$ cat src/rtl/multiplier_dispatch.sv
// Dispatch stage ahead of the Multiplier: buffers operand pairs in a FIFO and
// issues them one at a time. Optional watchdog under MULTIPLIER_DISPATCH_TIMEOUT_EN.
module multiplier_dispatch #(
  parameter int unsigned BITS    = 8,
  parameter int unsigned DEPTH   = 4,
  parameter int unsigned TIMEOUT = 16
) (
  input  logic                     i_clock,
  input  logic                     i_reset,
  input  logic                     i_valid,
  output logic                     o_ready,
  input  logic [BITS-1:0]          i_multiplier,
  input  logic [BITS-1:0]          i_multiplicand,
  output logic                     o_start,
  output logic [BITS-1:0]          o_multiplier,
  output logic [BITS-1:0]          o_multiplicand,
  input  logic                     i_finished,
  output logic                     o_busy,
  output logic [$clog2(DEPTH):0]   o_count,
  output logic                     o_timeout
);

  localparam int unsigned PTR_W  = $clog2(DEPTH);
  localparam int unsigned CNT_W  = PTR_W + 1;
  localparam int unsigned PAIR_W = 2 * BITS;

  localparam logic [1:0] ST_IDLE  = 2'd0;
  localparam logic [1:0] ST_ISSUE = 2'd1;
  localparam logic [1:0] ST_WAIT  = 2'd2;

  logic [PAIR_W-1:0] mem_q [DEPTH];

  logic [1:0]       state_q,  state_d;
  logic [PTR_W-1:0] wr_ptr_q, wr_ptr_d;
  logic [PTR_W-1:0] rd_ptr_q, rd_ptr_d;
  logic [CNT_W-1:0] count_q,  count_d;
  logic [BITS-1:0]  opa_q,    opa_d;
  logic [BITS-1:0]  opb_q,    opb_d;
  logic             start_q,  start_d;
  logic             busy_q,   busy_d;
  logic             push;
  logic             pop;
  logic             fifo_empty;
  logic [PAIR_W-1:0] head;

`ifdef MULTIPLIER_DISPATCH_TIMEOUT_EN
  localparam int unsigned WCNT_W = $clog2(TIMEOUT + 1);
  logic [WCNT_W-1:0] wcnt_q, wcnt_d;
  logic              timeout_q, timeout_d;
`endif

  // ready comes from the registered count, so a full FIFO never accepts even while popping
  assign o_ready    = (count_q != CNT_W'(DEPTH));
  assign fifo_empty = (count_q == '0);
  assign push       = i_valid && o_ready;
  assign head       = mem_q[rd_ptr_q];

  // FIFO storage; contents are don't-care until written
  always_ff @(posedge i_clock) begin
    if (push) begin
      mem_q[wr_ptr_q] <= {i_multiplier, i_multiplicand};
    end
  end

  // Next-state and registered-output logic
  always_comb begin
    state_d = state_q;
    pop     = 1'b0;
`ifdef MULTIPLIER_DISPATCH_TIMEOUT_EN
    wcnt_d    = wcnt_q;
    timeout_d = timeout_q;
`endif

    case (state_q)
      ST_IDLE: begin
        if (!fifo_empty) begin
          pop     = 1'b1;
          state_d = ST_ISSUE;
        end
      end
      ST_ISSUE: begin
        state_d = ST_WAIT;
`ifdef MULTIPLIER_DISPATCH_TIMEOUT_EN
        wcnt_d  = '0;
`endif
      end
      ST_WAIT: begin
        if (i_finished) begin
          if (!fifo_empty) begin
            pop     = 1'b1;
            state_d = ST_ISSUE;
          end else begin
            state_d = ST_IDLE;
          end
        end
`ifdef MULTIPLIER_DISPATCH_TIMEOUT_EN
        // a finish on the limit cycle takes priority over the watchdog
        else if (wcnt_q == WCNT_W'(TIMEOUT - 1)) begin
          timeout_d = 1'b1;
          state_d   = ST_IDLE;
        end else begin
          wcnt_d = wcnt_q + WCNT_W'(1);
        end
`endif
      end
      default: begin
        state_d = ST_IDLE;
      end
    endcase

    start_d  = (state_d == ST_ISSUE);
    busy_d   = (state_d == ST_ISSUE) || (state_d == ST_WAIT);

    wr_ptr_d = push ? wr_ptr_q + PTR_W'(1) : wr_ptr_q;
    rd_ptr_d = pop  ? rd_ptr_q + PTR_W'(1) : rd_ptr_q;

    case ({push, pop})
      2'b10:   count_d = count_q + CNT_W'(1);
      2'b01:   count_d = count_q - CNT_W'(1);
      default: count_d = count_q;
    endcase

    opa_d = pop ? head[PAIR_W-1:BITS] : opa_q;
    opb_d = pop ? head[BITS-1:0]      : opb_q;
  end

  // State and output registers
  always_ff @(posedge i_clock or negedge i_reset) begin
    if (!i_reset) begin
      state_q  <= ST_IDLE;
      wr_ptr_q <= '0;
      rd_ptr_q <= '0;
      count_q  <= '0;
      opa_q    <= '0;
      opb_q    <= '0;
      start_q  <= 1'b0;
      busy_q   <= 1'b0;
    end else begin
      state_q  <= state_d;
      wr_ptr_q <= wr_ptr_d;
      rd_ptr_q <= rd_ptr_d;
      count_q  <= count_d;
      opa_q    <= opa_d;
      opb_q    <= opb_d;
      start_q  <= start_d;
      busy_q   <= busy_d;
    end
  end

`ifdef MULTIPLIER_DISPATCH_TIMEOUT_EN
  // Watchdog counter and sticky flag
  always_ff @(posedge i_clock or negedge i_reset) begin
    if (!i_reset) begin
      wcnt_q    <= '0;
      timeout_q <= 1'b0;
    end else begin
      wcnt_q    <= wcnt_d;
      timeout_q <= timeout_d;
    end
  end
  assign o_timeout = timeout_q;
`else
  assign o_timeout = 1'b0;
`endif

  assign o_start        = start_q;
  assign o_busy         = busy_q;
  assign o_count        = count_q;
  assign o_multiplier   = opa_q;
  assign o_multiplicand = opb_q;

endmodule
$ cat config.mk
export PLATFORM = ihp-sg13g2
export DESIGN_NAME = multiplier_dispatch
export DESIGN_NICKNAME = d
export VERILOG_FILES = /design/src/rtl/multiplier_dispatch.sv
export SDC_FILE = /design/constraint.sdc
export NUM_CORES = 1
export LEC_CHECK = 0
export BUFFER_PORTS_ARGS = -buffer_cell sg13g2_buf_2
export CAP_MARGIN = 0
export CORE_MARGIN = 20
export CORE_UTILIZATION = 30
export DETAILED_ROUTE_END_ITERATION = 6
export GPL_TIMING_DRIVEN = 0
export PLACE_DENSITY = 0.52
export SYNTH_ARGS = -nofsm -noshare
export SYNTH_HDL_FRONTEND = slang
export SYNTH_SLANG_ARGS = --single-unit
$ cat constraint.sdc
create_clock -name i_clock -period 2.6 [get_ports i_clock]
set_clock_uncertainty 0.1 [all_clocks]
set_input_delay 0.26 -clock i_clock [delete_from_list [all_inputs] [get_ports i_clock]]
set_output_delay 0.26 -clock i_clock [all_outputs]
set_load 0.03 [all_outputs]
$ cat ihp-sg13g2_excerpts/config.mk
# From ihp-sg13g2/config.mk (excerpt)
# A value set with ?= is a default, which the design's own settings replace.
export DONT_USE_CELLS += \
sg13g2_lgcp_1 \
sg13g2_sighold \
sg13g2_slgcp_1 \
sg13g2_dfrbp_2
export CORE_MARGIN ?= 17.5
export PLACE_DENSITY ?= 0.65
export MIN_ROUTING_LAYER    ?= Metal2
export MAX_ROUTING_LAYER    ?= Metal5
$ cat ihp-sg13g2_excerpts/tech.lef
# From ihp-sg13g2/lef/sg13g2_tech.lef (excerpt)
LAYER Metal1
  TYPE ROUTING ;
  DIRECTION HORIZONTAL ;
  PITCH 0.42 ;
  WIDTH 0.16 ;
END Metal1
LAYER Metal2
  TYPE ROUTING ;
  DIRECTION VERTICAL ;
  PITCH 0.48 ;
  WIDTH 0.20 ;
END Metal2
LAYER Metal3
  TYPE ROUTING ;
  DIRECTION HORIZONTAL ;
  PITCH 0.42 ;
  WIDTH 0.20 ;
END Metal3
LAYER Metal4
  TYPE ROUTING ;
  DIRECTION VERTICAL ;
  PITCH 0.48 ;
  WIDTH 0.20 ;
END Metal4
LAYER Metal5
  TYPE ROUTING ;
  DIRECTION HORIZONTAL ;
  PITCH 0.42 ;
  WIDTH 0.20 ;
END Metal5
# From ihp-sg13g2/lef/sg13g2_stdcell.lef (excerpt)
SITE CoreSite
  CLASS CORE ;
  SIZE 0.48 BY 3.78 ;
END CoreSite
$ cat ihp-sg13g2_excerpts/setRC.tcl
# From ihp-sg13g2/setRC.tcl (excerpt)
# kohm/um and pF/um, for estimates until the routed wires are extracted.
set_layer_rc -layer Metal2 -resistance 2.53519E-03 -capacitance 1.69121E-04
set_layer_rc -layer Metal3 -resistance 1.54329E-03 -capacitance 1.82832E-04
set_layer_rc -layer Metal4 -resistance 6.31424E-04 -capacitance 1.66454E-04
set_layer_rc -layer Metal5 -resistance 6.84051E-04 -capacitance 8.57431E-05
set_wire_rc -signal -resistance 2.07259E-03 -capacitance 1.73072E-04
set_wire_rc -clock -resistance 2.48603E-03 -capacitance 1.44812E-04
$ cat ihp-sg13g2_excerpts/cells.lib
/* Parts of the Liberty data used for synthesis and timing (excerpt, values as in the source).
   Cells: for some kinds of gate, the type with the most total area after synthesis of run 1. It
   also covers part of the worst setup path after layout of run 1. Delay tables are given for some
   arcs of that path, cut to the rows and columns near its slews and loads. Of an arc's conditions,
   only those that set its delay on the path are kept. Other cells, attributes and tables are
   omitted. */
/* ihp-sg13g2/lib/sg13g2_stdcell_typ_1p20V_25C.lib */
library (sg13g2_stdcell_typ_1p20V_25C) {
  delay_model : table_lookup;
  capacitive_load_unit (1,pf);
  leakage_power_unit : "1pW";
  time_unit : "1ns";
  voltage_unit : "1V";
  input_threshold_pct_fall : 50;
  input_threshold_pct_rise : 50;
  nom_temperature : 25;
  nom_voltage : 1.2;
  output_threshold_pct_fall : 50;
  output_threshold_pct_rise : 50;
  slew_lower_threshold_pct_fall : 20;
  slew_lower_threshold_pct_rise : 20;
  slew_upper_threshold_pct_fall : 80;
  slew_upper_threshold_pct_rise : 80;
  operating_conditions (sg13g2_stdcell_typ_1p20V_25C) {
    process : 1;
    temperature : 25;
    voltage : 1.2;
  }
  lu_table_template (TIMING_DELAY_7x7ds1) {
    variable_1 : input_net_transition;
    variable_2 : total_output_net_capacitance;
  }
  cell (sg13g2_a21oi_1) {
    area : 9.072;
    cell_leakage_power : 114.477;
    pin (Y) {
      direction : "output";
      function : "!((A1*A2)+B1)";
      max_capacitance : 0.3;
    }
    pin (A1) {
      direction : "input";
      capacitance : 0.00301392;
    }
    pin (A2) {
      direction : "input";
      capacitance : 0.00304949;
    }
    pin (B1) {
      direction : "input";
      capacitance : 0.00287829;
    }
  }
  cell (sg13g2_buf_1) {
    area : 7.2576;
    pin (X) {
      direction : "output";
      function : "A";
      max_capacitance : 0.3;
      timing () {
        related_pin : "A";
        timing_sense : positive_unate;
        timing_type : combinational;
        cell_rise (TIMING_DELAY_7x7ds1) {
          index_1 ("0.0186, 0.0966, 0.174");
          index_2 ("0.039, 0.0648, 0.108");
          values ( \
            "0.158891, 0.230819, 0.350969", \
            "0.192875, 0.26469, 0.385024", \
            "0.214343, 0.286279, 0.406452" \
          );
        }
      }
    }
    pin (A) {
      direction : "input";
      capacitance : 0.00226339;
    }
  }
  cell (sg13g2_buf_4) {
    area : 14.5152;
    pin (X) {
      direction : "output";
      function : "A";
      max_capacitance : 1.2;
      timing () {
        related_pin : "A";
        timing_sense : positive_unate;
        timing_type : combinational;
        cell_rise (TIMING_DELAY_7x7ds1) {
          index_1 ("0.0186, 0.0966, 0.174, 0.3294, 0.6408");
          index_2 ("0.001, 0.0936");
          values ( \
            "0.0708627, 0.146472", \
            "0.112562, 0.189354", \
            "0.142069, 0.221334", \
            "0.186016, 0.270647", \
            "0.250398, 0.343617" \
          );
        }
      }
    }
    pin (A) {
      direction : "input";
      capacitance : 0.00370215;
    }
  }
  cell (sg13g2_buf_8) {
    area : 23.5872;
    cell_leakage_power : 692.69;
    pin (X) {
      direction : "output";
      function : "A";
      max_capacitance : 2.4;
    }
    pin (A) {
      direction : "input";
      capacitance : 0.00856578;
    }
  }
  cell (sg13g2_dfrbpq_1) {
    area : 48.9888;
    cell_leakage_power : 510.516;
    pin (Q) {
      direction : "output";
      function : "IQ";
      max_capacitance : 0.3;
      timing () {
        related_pin : "CLK";
        timing_sense : non_unate;
        timing_type : rising_edge;
        cell_rise (TIMING_DELAY_7x7ds1) {
          index_1 ("0.0186, 0.0966");
          index_2 ("0.001, 0.0234");
          values ( \
            "0.156312, 0.221556", \
            "0.193883, 0.259702" \
          );
        }
      }
    }
    pin (CLK) {
      direction : "input";
      capacitance : 0.00276968;
    }
    pin (D) {
      direction : "input";
      capacitance : 0.00141962;
    }
    pin (RESET_B) {
      direction : "input";
      capacitance : 0.00508666;
    }
    ff (IQ,IQN) {
      clear : "RESET_B'";
      clocked_on : "CLK";
      next_state : "D";
    }
  }
  cell (sg13g2_mux2_1) {
    area : 18.144;
    cell_leakage_power : 246.339;
    pin (X) {
      direction : "output";
      function : "(!S*A0)+(S*A1)";
      max_capacitance : 0.3;
      timing () {
        related_pin : "A1";
        timing_sense : positive_unate;
        timing_type : combinational;
        cell_fall (TIMING_DELAY_7x7ds1) {
          index_1 ("0.0186, 0.0966");
          index_2 ("0.001, 0.0234");
          values ( \
            "0.0969935, 0.171768", \
            "0.128675, 0.204437" \
          );
        }
      }
    }
    pin (A0) {
      direction : "input";
      capacitance : 0.00278055;
    }
    pin (A1) {
      direction : "input";
      capacitance : 0.00288461;
    }
    pin (S) {
      direction : "input";
      capacitance : 0.00505031;
    }
  }
  cell (sg13g2_mux4_1) {
    area : 38.1024;
    pin (X) {
      direction : "output";
      function : "(A0*(!S0*!S1))+(A1*(S0*!S1))+(A2*(!S0*S1))+(A3*(S0*S1))";
      max_capacitance : 0.3;
      timing () {
        related_pin : "S0";
        timing_sense : negative_unate;
        timing_type : combinational;
        when : "(A2 * !A3 * S1)";
        cell_fall (TIMING_DELAY_7x7ds1) {
          index_1 ("0.3294, 0.6408, 1.263");
          index_2 ("0.001, 0.0234, 0.039");
          values ( \
            "0.296848, 0.377372, 0.417106", \
            "0.352369, 0.433161, 0.472763", \
            "0.432988, 0.514317, 0.554269" \
          );
        }
      }
    }
    pin (A0) {
      direction : "input";
      capacitance : 0.0027824;
    }
    pin (A1) {
      direction : "input";
      capacitance : 0.00275974;
    }
    pin (A2) {
      direction : "input";
      capacitance : 0.00278105;
    }
    pin (A3) {
      direction : "input";
      capacitance : 0.00284281;
    }
    pin (S0) {
      direction : "input";
      capacitance : 0.00824878;
    }
    pin (S1) {
      direction : "input";
      capacitance : 0.00501805;
    }
  }
}
**The excerpt's cells in the synthesized netlist of run 1**

Cells by type:

| library cell | number | area (um^2) |
|---|---|---|
| dfrbpq_1 | 90 | 4,409.0 |
| mux2_1 | 80 | 1,451.5 |
| mux4_1 | 16 | 609.6 |
| buf_8 | 5 | 117.9 |
| buf_4 | 5 | 72.6 |
| a21oi_1 | 5 | 45.4 |
| buf_1 | 2 | 14.5 |
| types not in the excerpt (22) | 39 | 393.7 |
| total | 242 | 7,114.3 |

**Worst setup path after layout of run 1, arc by arc**

Extracted parasitics: loads include the wires, and delays are computed at the effective capacitance, not at the whole load.

- Kind: register to register
- Clock arrival at the launching flip-flop: 0.2986 ns

Arcs:

| library cell | arc | edge in and out | wire delay to the input (ns) | input slew (ns) | load capacitance (pF) | arc delay (ns) |
|---|---|---|---|---|---|---|
| dfrbpq_1 | CLK -> Q | rise -> rise | 0.0000 | 0.0290 | 0.0054 | 0.1742 |
| buf_4 | A -> X | rise -> rise | 0.0001 | 0.0330 | 0.0152 | 0.0901 |
| buf_1 | A -> X | rise -> rise | 0.0001 | 0.0324 | 0.1031 | 0.3421 |
| buf_4 | A -> X | rise -> rise | 0.0008 | 0.4210 | 0.0446 | 0.2456 |
| buf_1 | A -> X | rise -> rise | 0.0005 | 0.0725 | 0.1042 | 0.3624 |
| mux4_1 | S0 -> X | rise -> fall | 0.0020 | 0.4259 | 0.0045 | 0.3265 |
| mux2_1 | A1 -> X | fall -> fall | 0.0000 | 0.0505 | 0.0031 | 0.1169 |

- Arrival time: 1.9599 ns
- Data required time: 2.6777 ns
- Slack: 0.7177 ns

==> reports/results.ini, run 1 <==
[run_status]
status = finished with violations
failed_checks = fanout limit

[placement]
port-buffer-count = 41
gp_congestion = 0.473
place_hpwl_um = 8950
placed_cells = 360

[flow_run]
maxCapViolCount = 0

[worst_setup_path]
reg2reg_depth = 6
start_kind = flop
crit_end = o_multiplicand[6]
r2r-end = o_multiplicand[6]
rr_startpoint = rd_ptr_q[0]
crit_start = rd_ptr_q[0]
criticalPathCategory = flop to flop
crit_path_end_kind = flop
r2r_setup_slack_ns = 0.72
crit_arrival_ns = 1.96
cp_max_fo = 8
critPathRequiredTime_ns = 2.68

[synthesis]
synthTopCellsByArea = dfrbpq_1 62%, mux2_1 20%, mux4_1 8.6%
synth_largest_area_cell = dfrbpq_1
synthDistinctLibCells = 29
netlist_area_um2 = 7110
ys_seq_area_share_pct = 62.0
yosysWarnings = 1
ys_ff_latch = 90
synth_top_area_share_pct = 62.0
syn_inst = 242
syn_area_per_cell_um2 = 29.4
ys.flop_type = dfrbpq_1

[sta]
drv_fanout = 1
relSlewSlack_pct = 83.0
finalHoldViolations = 0
max_freq_mhz = 531
holdWs_ns = 0.0737
worst_pin_slew_ns = 0.426
fin_crit_ns = 1.88
final.period_utilization_pct = 72.4
rsz0062_at_grt = no
tns_ns = 0
setup_viol = 0
finalMaxSlewViolations = 0

[clock_tree]
clk_latency_ns = 0.30
clock_sinks = 90
post-cts-setup-buffers = 0
cts.repair.resized = 0
htreeDepth = 4
clock_path_buffers = 2
clkSlewWorstSetupHoldPaths_ns = 0.03
cts_buffers = 17
cts_tree = done
clockRootBuffer = buf_8
postCtsHoldBufs = 0

[route]
wl_per_cell_um = 32.1
vias_per_cell = 5.73
vias = 2196
routed_wl_um = 12300
drc = 0
firstDrtPassIters = 4
dr.first_iter.drc_count = 105
antenna_left = 0

[die]
ios = 43
die_area_um2 = 37600
num_rows = 40
coreArea_um2 = 23200
start_util_pct = 30.6
tapCellCount = 0
fp.dieW_um = 194
fp.dieH_um = 194

[finish]
nets = 399
diodes = 0
fin_util_pct = 38.0
final_common_cell = dfrbpq_1
drive_above_1_share_pct = 19.3
layoutNonFillerInstCount = 383
syn2layout_area_growth_pct = 24.1
most-common-layout-cells = 90 x dfrbpq_1, 80 x mux2_1, 64 x tiehi

[pwr]
power_density_nw_per_um2 = 705
max-vdd-ir-drop_v = 0.00544
leakage_nw = 965

[global_route]
grt_max_degree = 17
grt_pass1_wl_um = 18600
grt_antenna_before_repair = 0
grt_overflow_total = 0
grtUsageTotal_pct = 4.69
grt_pass1_vias = 2470

[hold_path]
hold_class = input pin to flop

[per-stage QoR]
| step | power [mW] | instance area, um2 | worst slack [ns] |
|---|---|---|---|
| 2_1_floorplan | 4.42 | 7570 | 1.33 |
| 3_3_place_gp | 4.83 | 7940 | 1.26 |
| 3_5_place_dp | 4.92 | 8050 | 0.697 |
| 4_1_cts | 6.30 | 8830 | 0.688 |
| 5_1_grt | 6.51 | 8830 | 0.620 |
| 6_report | 6.23 | 8830 | 0.718 |
[cells by family (layout without fill, tap and decap cells)]
logic type / after synthesis / in the layout / synth area share (%)
compound gates: 9 / 9 / 1.35
other cells: 2 / 65 / 0.204
flops: 90 / 90 / 62.0
xor+xnor: 5 / 5 / 1.02
mux: 96 / 96 / 29.0
simple gates: 22 / 22 / 2.98
buf+inv: 18 / 96 / 3.49
[worst min path at each step]
stage                      start      endpoint  slack, ns  depth (start not counted)
3_5_place_dp          state_q[1]    state_q[1]       0.21                          1
6_report       i_multiplicand[2]   mem_q[3][2]       0.07                          2
4_1_cts        i_multiplicand[2]   mem_q[3][2]       0.06                          2
2_1_floorplan         state_q[1]    state_q[1]       0.18                          1
3_3_place_gp         wr_ptr_q[1]   wr_ptr_q[1]       0.20                          1
5_1_grt          i_multiplier[5]  mem_q[2][13]       0.06                          2
[registers in the layout, summed over array words and instances (netlist names)]
signal	flops
o_multiplier	8
o_busy	1
state_q	2
o_multiplicand	8
rd_ptr_q	2
mem_q	64
o_count	3
wr_ptr_q	2
[area by class of cell]
class                      count  area [um2]
fill                        1397       14400
sequential                    90        4410
multi-input combinational    132        2440
clock buffer                  17         749
timing repair buffer          55         474
tie                           65         472
buffer                        15         232
clock inverter                 6        32.7
inverter                       3        16.3
[metal layers]
metal   global-route usage, %  part of all wire (%)  vias up  routed length, um
Metal5                      0                     0        -                  0
Metal1                      -                     -     1188                  -
Metal2                   11.3                    54     1002               6590
Metal4                 0.0600                  0.37        0                 46
Metal3                   7.81                    46        6               5650
[critical path: stages (launching register included)]
cell	delay [ns]
dfrbpq_1	0.17
buf_4	0.09
buf_1	0.34
buf_4	0.25
buf_1	0.36
mux4_1	0.33
mux2_1	0.12
[where the power goes]
group	internal (mW)	switching, mW
logic	1.05	0.704
registers	2.87	0.250
clock network	0.927	0.432
total	4.84	1.39
[cell usage after synthesis (2+ instances only)]
cell	instances
buf_4	5
xnor2_1	3
buf_2	3
inv_1	3
nand2_1	4
nor3_1	3
nand3b_1	3
a21oi_1	5
buf_1	2
buf_8	5
nor2b_1	2
xor2_1	2
mux4_1	16
dfrbpq_1	90
mux2_1	80
nor2_1	3
(Power assumes the default switching activity.)
==> inputs of run 2 (changes only) <==
- PLACE_DENSITY: 0.52 -> 0.54
- clock period: 2.6 -> 1.7 ns (I/O delays scaled with it)
==> run 2 against run 1 <==
Net effect: the run still ends with fanout limit unresolved; core utilization increased by 1.2 points; count of clock-buffer cells in the layout did not move; non-clock buffer count rose by 17; worst setup slack lost 0.63 ns; global-route usage fell by 0.25 points; design area increased by 3.2%; register-to-register slack lost 0.63 ns; routed wire length is 5.1% lower; final cell count up 4.4%; sequential power increased by 53%; critical path depth grew 3; critical endpoint is now mem_q[3][9].
==> reports/results.ini, run 2 (synthesis results as in run 1) <==
[run_status]
status = finished with violations
failed_checks = fanout limit

[die]
die_area_um2 = 37600  ; unchanged
fp.dieW_um = 194  ; unchanged
coreArea_um2 = 23200  ; unchanged
tapCellCount = 0  ; unchanged
ios = 43  ; unchanged
num_rows = 40  ; unchanged
fp.dieH_um = 194  ; unchanged
start_util_pct = 30.6  ; unchanged

[sta]
rsz0062_at_grt = no
finalHoldViolations = 0  ; unchanged
fin_crit_ns = 1.61  ; -0.274 ns
drv_fanout = 1  ; unchanged
max_freq_mhz = 622  ; +17%
final.period_utilization_pct = 94.6  ; +22 points
worst_pin_slew_ns = 0.309  ; -0.117 ns
finalMaxSlewViolations = 0  ; unchanged
tns_ns = 0  ; unchanged
layout_setup_ws_ns = 0.0918  ; -0.626 ns
setup_viol = 0  ; unchanged
relSlewSlack_pct = 87.7  ; +4.7 points

[flow_run]
maxCapViolCount = 0  ; unchanged

[global_route]
grt_overflow_total = 0  ; unchanged
grt_pass1_wl_um = 17800  ; -4.0%
grt_pass1_vias = 2510  ; +1.6%
grtUsageTotal_pct = 4.45  ; -0.25 points
grt_max_degree = 17  ; unchanged
grt_antenna_before_repair = 0  ; unchanged

[clock_tree]
clkSlewWorstSetupHoldPaths_ns = 0.03  ; about the same
clockRootBuffer = buf_8
htreeDepth = 4  ; unchanged
clock_path_buffers = 2  ; unchanged
clk_latency_ns = 0.29  ; about the same
cts_tree = done
clock_sinks = 90  ; unchanged
cts_buffers = 17  ; unchanged

[finish]
drive_above_1_share_pct = 20.3  ; +0.93 points
top_register = mem_q
syn2layout_area_growth_pct = 28.0
most-common-layout-cells = 90 x dfrbpq_1, 80 x mux2_1, 64 x tiehi
final_common_cell = dfrbpq_1
nets = 416  ; +4.3%
largest_reg_flops = 64  ; unchanged
diodes = 0  ; unchanged

[worst_setup_path]
reg2reg_depth = 9  ; +3
cp_max_fo = 8  ; unchanged
critPathRequiredTime_ns = 1.77  ; -0.91 ns
criticalPathCategory = flop to flop
start_kind = flop
crit_arrival_ns = 1.68  ; -0.28 ns
crit_path_end_kind = flop

[route]
wl_per_cell_um = 29.2  ; -9.1%
dr.first_iter.drc_count = 62  ; -41%
vias = 2180  ; -0.73%
drc = 0  ; unchanged
antenna_left = 0  ; unchanged
vias_per_cell = 5.45  ; -4.9%
routed_wl_um = 11700  ; -5.1%
firstDrtPassIters = 2  ; -2

[placement]
port-buffer-count = 41  ; unchanged
gp_congestion = 0.488  ; +3.1%
place_hpwl_um = 8470  ; -5.4%
dpl_worst_slack_ns = -0.182  ; -0.879 ns

[pwr]
max-vdd-ir-drop_v = 0.0110  ; +100%
power_density_nw_per_um2 = 1040  ; +48%
leakage_nw = 953  ; -1.2%

[hold_path]
hold_class = input pin to flop
min_delay_path_depth = 4  ; +2

## run 2: area by class of cell
type / count / area [um2]
fill: 1377 / 14100
sequential: 90 / 4410
multi-input combinational: 132 / 2440
timing repair buffer: 72 / 755
clock buffer: 17 / 749
tie: 65 / 472
buffer: 15 / 232
clock inverter: 6 / 32.7
inverter: 3 / 16.3
## run 2: final timing paths
kind                            slack, ns                end       startpoint
worst max-delay path                 0.09        mem_q[3][9]       o_count[0]
worst min-delay path                 0.03         o_count[0]          i_valid
worst max register to register       0.09        mem_q[3][9]       o_count[0]
worst min register to register       0.21    o_multiplier[7]  o_multiplier[7]
max in group asynchronous            0.77    o_multiplier[2]          i_reset
min in group asynchronous            0.09  o_multiplicand[4]          i_reset
## run 2: where the power goes
part / total (mW) / internal (mW) / switching (mW)
Sequential: 4.75 / 4.38 / 0.370
Clock: 2.07 / 1.42 / 0.653
Combinational: 2.68 / 1.63 / 1.05
Total: 9.50 / 7.43 / 2.07
## run 2: worst max-delay path: stages, from the launching register on
cell	delay [ns]
dfrbpq_1	0.20
buf_8	0.08
buf_1	0.15
nor2_2	0.08
a21oi_2	0.17
and3_1	0.18
buf_8	0.10
buf_8	0.08
buf_2	0.16
mux2_1	0.19
## run 2: per-stage QoR
| step | total power [mW] | std cells | area [um2] | utilization (%) | hold WS (ns) |
|---|---|---|---|---|---|
| finish | 9.50 | 400 | 9110 | 39.2 | 0.0250 |
| global route | 9.93 | 400 | 9110 | 39.2 | 0.0303 |
| CTS | 9.61 | 400 | 9100 | 39.2 | 0.0104 |
| detailed placement | 7.48 | 360 | 8050 | 34.6 | 0.209 |
| global placement | 7.38 | 346 | 7940 | 34.2 | 0.207 |
| floorplan | 6.76 | 305 | 7570 | - | 0.167 |
## run 2: per-layer routing
metal	GRT usage, %	up-vias	wire length [um]
Metal1	-	1217	-
Metal2	10.2	963	6050
Metal3	7.85	0	5610
Metal4	0	0	0
Metal5	0	-	0
## run 2: what timing repair did
action,CTS,global route
hold buffers,16,0
pin swaps,1,0
setup buffers,1,0
resized for setup,3,4
setup endpoints to repair,23,28
hold endpoints to repair,59,0
==> inputs of run 3 (changes only) <==
- ABC_AREA: not set -> 1
==> run 3 against run 2 <==
Net effect: the run still ends with fanout limit unresolved; via count is 54% higher; power is 1.8% lower; count of clock-buffer cells in the layout stayed put; area after synthesis is 4.2% higher; fmax is 5.4% higher; synthesized cell count is 88% higher; largest power group unchanged.
==> reports/results.ini, run 3 <==
[clock_tree]
clockRootBuffer = buf_8
cts_tree = done
clkSlewWorstSetupHoldPaths_ns = 0.03  ; about the same
clock_sinks = 90  ; unchanged
htreeDepth = 4  ; unchanged
clock_path_buffers = 2  ; unchanged
clk_latency_ns = 0.30  ; about the same
cts_buffers = 17  ; unchanged

[finish]
fill_cells = 1536  ; +12%
finalInstanceArea_um2 = 9300  ; +2.1%
syn2layout_area_growth_pct = 25.4
drive_above_1_share_pct = 14.0  ; -6.3 points
most-common-layout-cells = 130 x o21ai_1, 90 x dfrbpq_1, 89 x nand2_1
diodes = 0  ; unchanged
largest_reg_flops = 64  ; unchanged
final_common_cell = o21ai_1
top_register = mem_q
layoutNonFillerInstCount = 616  ; +54%
nets = 632  ; +52%

[global_route]
grt_max_degree = 17  ; unchanged
grt_overflow_total = 0  ; unchanged
grt_use_metal3_pct = 9.46  ; +1.6 points
gr-usage-metal4_pct = 0  ; unchanged
grt_pass1_vias = 3592  ; +43%
grtUsageTotal_pct = 5.80  ; +1.4 points
grt_antenna_before_repair = 0  ; unchanged
grt_pass1_wl_um = 24600  ; +38%
gr-max-usage-layer = Metal2
grt_use_metal2_pct = 14.3  ; +4.1 points

[sta]
worst_pin_slew_ns = 0.305  ; -0.00406 ns
fin_crit_ns = 1.53  ; -0.0821 ns
setup_viol = 0  ; unchanged
drv_fanout = 1  ; unchanged
max_freq_mhz = 655  ; +5.4%
final.period_utilization_pct = 89.8  ; -4.8 points
holdWs_ns = 0.0119  ; -0.0132 ns
finalHoldViolations = 0  ; unchanged
finalMaxSlewViolations = 0  ; unchanged
relSlewSlack_pct = 87.8  ; +0.16 points
rsz0062_at_grt = no
layout_setup_ws_ns = 0.174  ; +0.0821 ns

[die]
fp.dieH_um = 197  ; +1.6%
tapCellCount = 0  ; unchanged
start_util_pct = 31.2  ; +0.60 points
fp.dieW_um = 197  ; +1.6%
coreArea_um2 = 23700  ; +2.2%
die_area_um2 = 38900  ; +3.3%
num_rows = 40  ; unchanged
ios = 43  ; unchanged

[worst_setup_path]
path_buf_inv = 7  ; +2
crit_cells = 11  ; +2
cp_cell_sequence = buf_2 -> buf_2 -> inv_2 -> buf_4 -> buf_2 -> buf_4 -> buf_2 -> o21ai_1 -> o21ai_1 -> nand2_1 -> o21ai_1
crit_arrival_ns = 1.59  ; -0.09 ns
critPathRequiredTime_ns = 1.77  ; about the same
rr_startpoint = rd_ptr_q[0]
crit_end = o_multiplier[3]
cp_max_fo = 8  ; unchanged
r2r_setup_slack_ns = 0.17  ; +0.08 ns
crit_start = rd_ptr_q[0]
r2r-end = o_multiplier[3]
start_kind = flop
crit_path_end_kind = flop
reg2reg_depth = 11  ; +2
crit_family = buffers and inverters
path_common_cell = buf_2
max_stage_delay_ns = 0.16  ; -0.04 ns
slowest_stage = dfrbpq_1
criticalPathCategory = flop to flop

[route]
routed_wl_um = 16300  ; +40%
vias_per_cell = 5.46  ; +0.26%
wl_per_cell_um = 26.5  ; -9.2%
drc = 0  ; unchanged
firstDrtPassIters = 4  ; +2
dr.first_iter.drc_count = 113  ; +82%
antenna_left = 0  ; unchanged
vias = 3366  ; +54%

[synthesis]
yosysWarnings = 1  ; unchanged
synth.most_common_cell = o21ai_1
synthTopCellsByArea = dfrbpq_1 59%, o21ai_1 16%, nand2_1 8.7%
ys_seq_area_share_pct = 59.5  ; -2.5 points
ys.flop_type = dfrbpq_1
yosys-top-cells-count = 130 x o21ai_1, 90 x dfrbpq_1, 89 x nand2_1, 56 x inv_1, 20 x nor2_1
ys_ff_latch = 90  ; unchanged
netlist_area_um2 = 7410  ; +4.2%
synthDistinctLibCells = 20  ; -31%
synth_largest_area_cell = dfrbpq_1
syn_area_per_cell_um2 = 16.3  ; -45%
synth_top_area_share_pct = 59.5  ; -2.5 points
syn_inst = 456  ; +88%

[placement]
post_dp_cell_area_um2 = 8460  ; +5.1%
port-buffer-count = 41  ; unchanged
gp_congestion = 0.480  ; -1.6%
place_hpwl_um = 12500  ; +48%
placed_cells = 590  ; +64%
dpl_worst_slack_ns = -0.102  ; +0.0799 ns

[pwr]
max-vdd-ir-drop_v = 0.0189  ; +72%
total_power_mw = 9.33  ; -1.8%
power_density_nw_per_um2 = 1000  ; -3.8%
leakage_nw = 946  ; -0.78%

[run_status]
failed_checks = fanout limit
status = finished with violations

[flow_run]
maxCapViolCount = 0  ; unchanged

[hold_path]
hold_class = input pin to flop

[run 3: worst min-delay path by stage]
| stage | slack (ns) | depth (start not counted) | end | startpoint |
|---|---|---|---|---|
| floorplan | 0.16 | 1 | wr_ptr_q[0] | wr_ptr_q[0] |
| global placement | 0.17 | 1 | wr_ptr_q[0] | wr_ptr_q[0] |
| detailed placement | 0.18 | 1 | wr_ptr_q[0] | wr_ptr_q[0] |
| CTS | 0.002 | 3 | mem_q[1][14] | i_multiplier[6] |
| global route | 0.001 | 3 | mem_q[3][9] | i_multiplier[1] |
| finish | 0.01 | 3 | mem_q[1][14] | i_multiplier[6] |
[run 3: worst reg2reg max path, stage by stage, from the launching register on]
cell and delay, ns:
dfrbpq_1 0.16, buf_2 0.08, buf_2 0.13, inv_2 0.06, buf_4 0.10, buf_2 0.15
buf_4 0.14, buf_2 0.15, o21ai_1 0.11, o21ai_1 0.08, nand2_1 0.09, o21ai_1 0.05
[run 3: kinds of logic after synthesis]
family                    Yosys count  share of synthesized area, %
and+or+nand+nor                   123                          12.5
AOI/OAI and AO/OA                 149                          18.2
DFF                                90                          59.5
buffers and inverters              86                          8.37
other                               2                         0.196
xor gates and xnor gates            6                          1.18
[run 3: power by group]
group / total [mW] / internal (mW) / switching [mW]
registers: 4.56 / 4.25 / 0.312
logic: 2.68 / 0.913 / 1.77
clock network: 2.08 / 1.42 / 0.665
[run 3: per-layer routing]
metal | vias up | wire length (um)
Metal2 | 1535 | 8720
Metal5 | - | 0
Metal4 | 0 | 209
Metal1 | 1796 | -
Metal3 | 35 | 7390
[run 3: metrics by stage]
step | utilization (%) | TNS, ns
after global routing | 39.2 | 0
after CTS | 39.2 | 0
after floorplan | - | 0
final | 39.2 | 0
after detailed placement | 35.6 | -0.424
after global placement | 34.7 | 0
[run 3: cell type report]
type / instances / area, um2 / area share [%]
inverter: 57 / 312 / 3.36
sequential: 90 / 4410 / 47.4
clock inverter: 6 / 32.7 / 0.351
tie: 65 / 472 / 5.08
clock buffer: 17 / 749 / 8.06
buffer: 29 / 308 / 3.32
timing repair buffer: 74 / 644 / 6.93
multi-input combinational: 278 / 2370 / 25.5
[run 3: repair_timing]
action	in CTS	in global routing
hold buffers	3	0
hold endpoints to repair	4	0
endpoints found under the setup margin	7	3
setup buffers	0	0
gates resized for setup	2	1
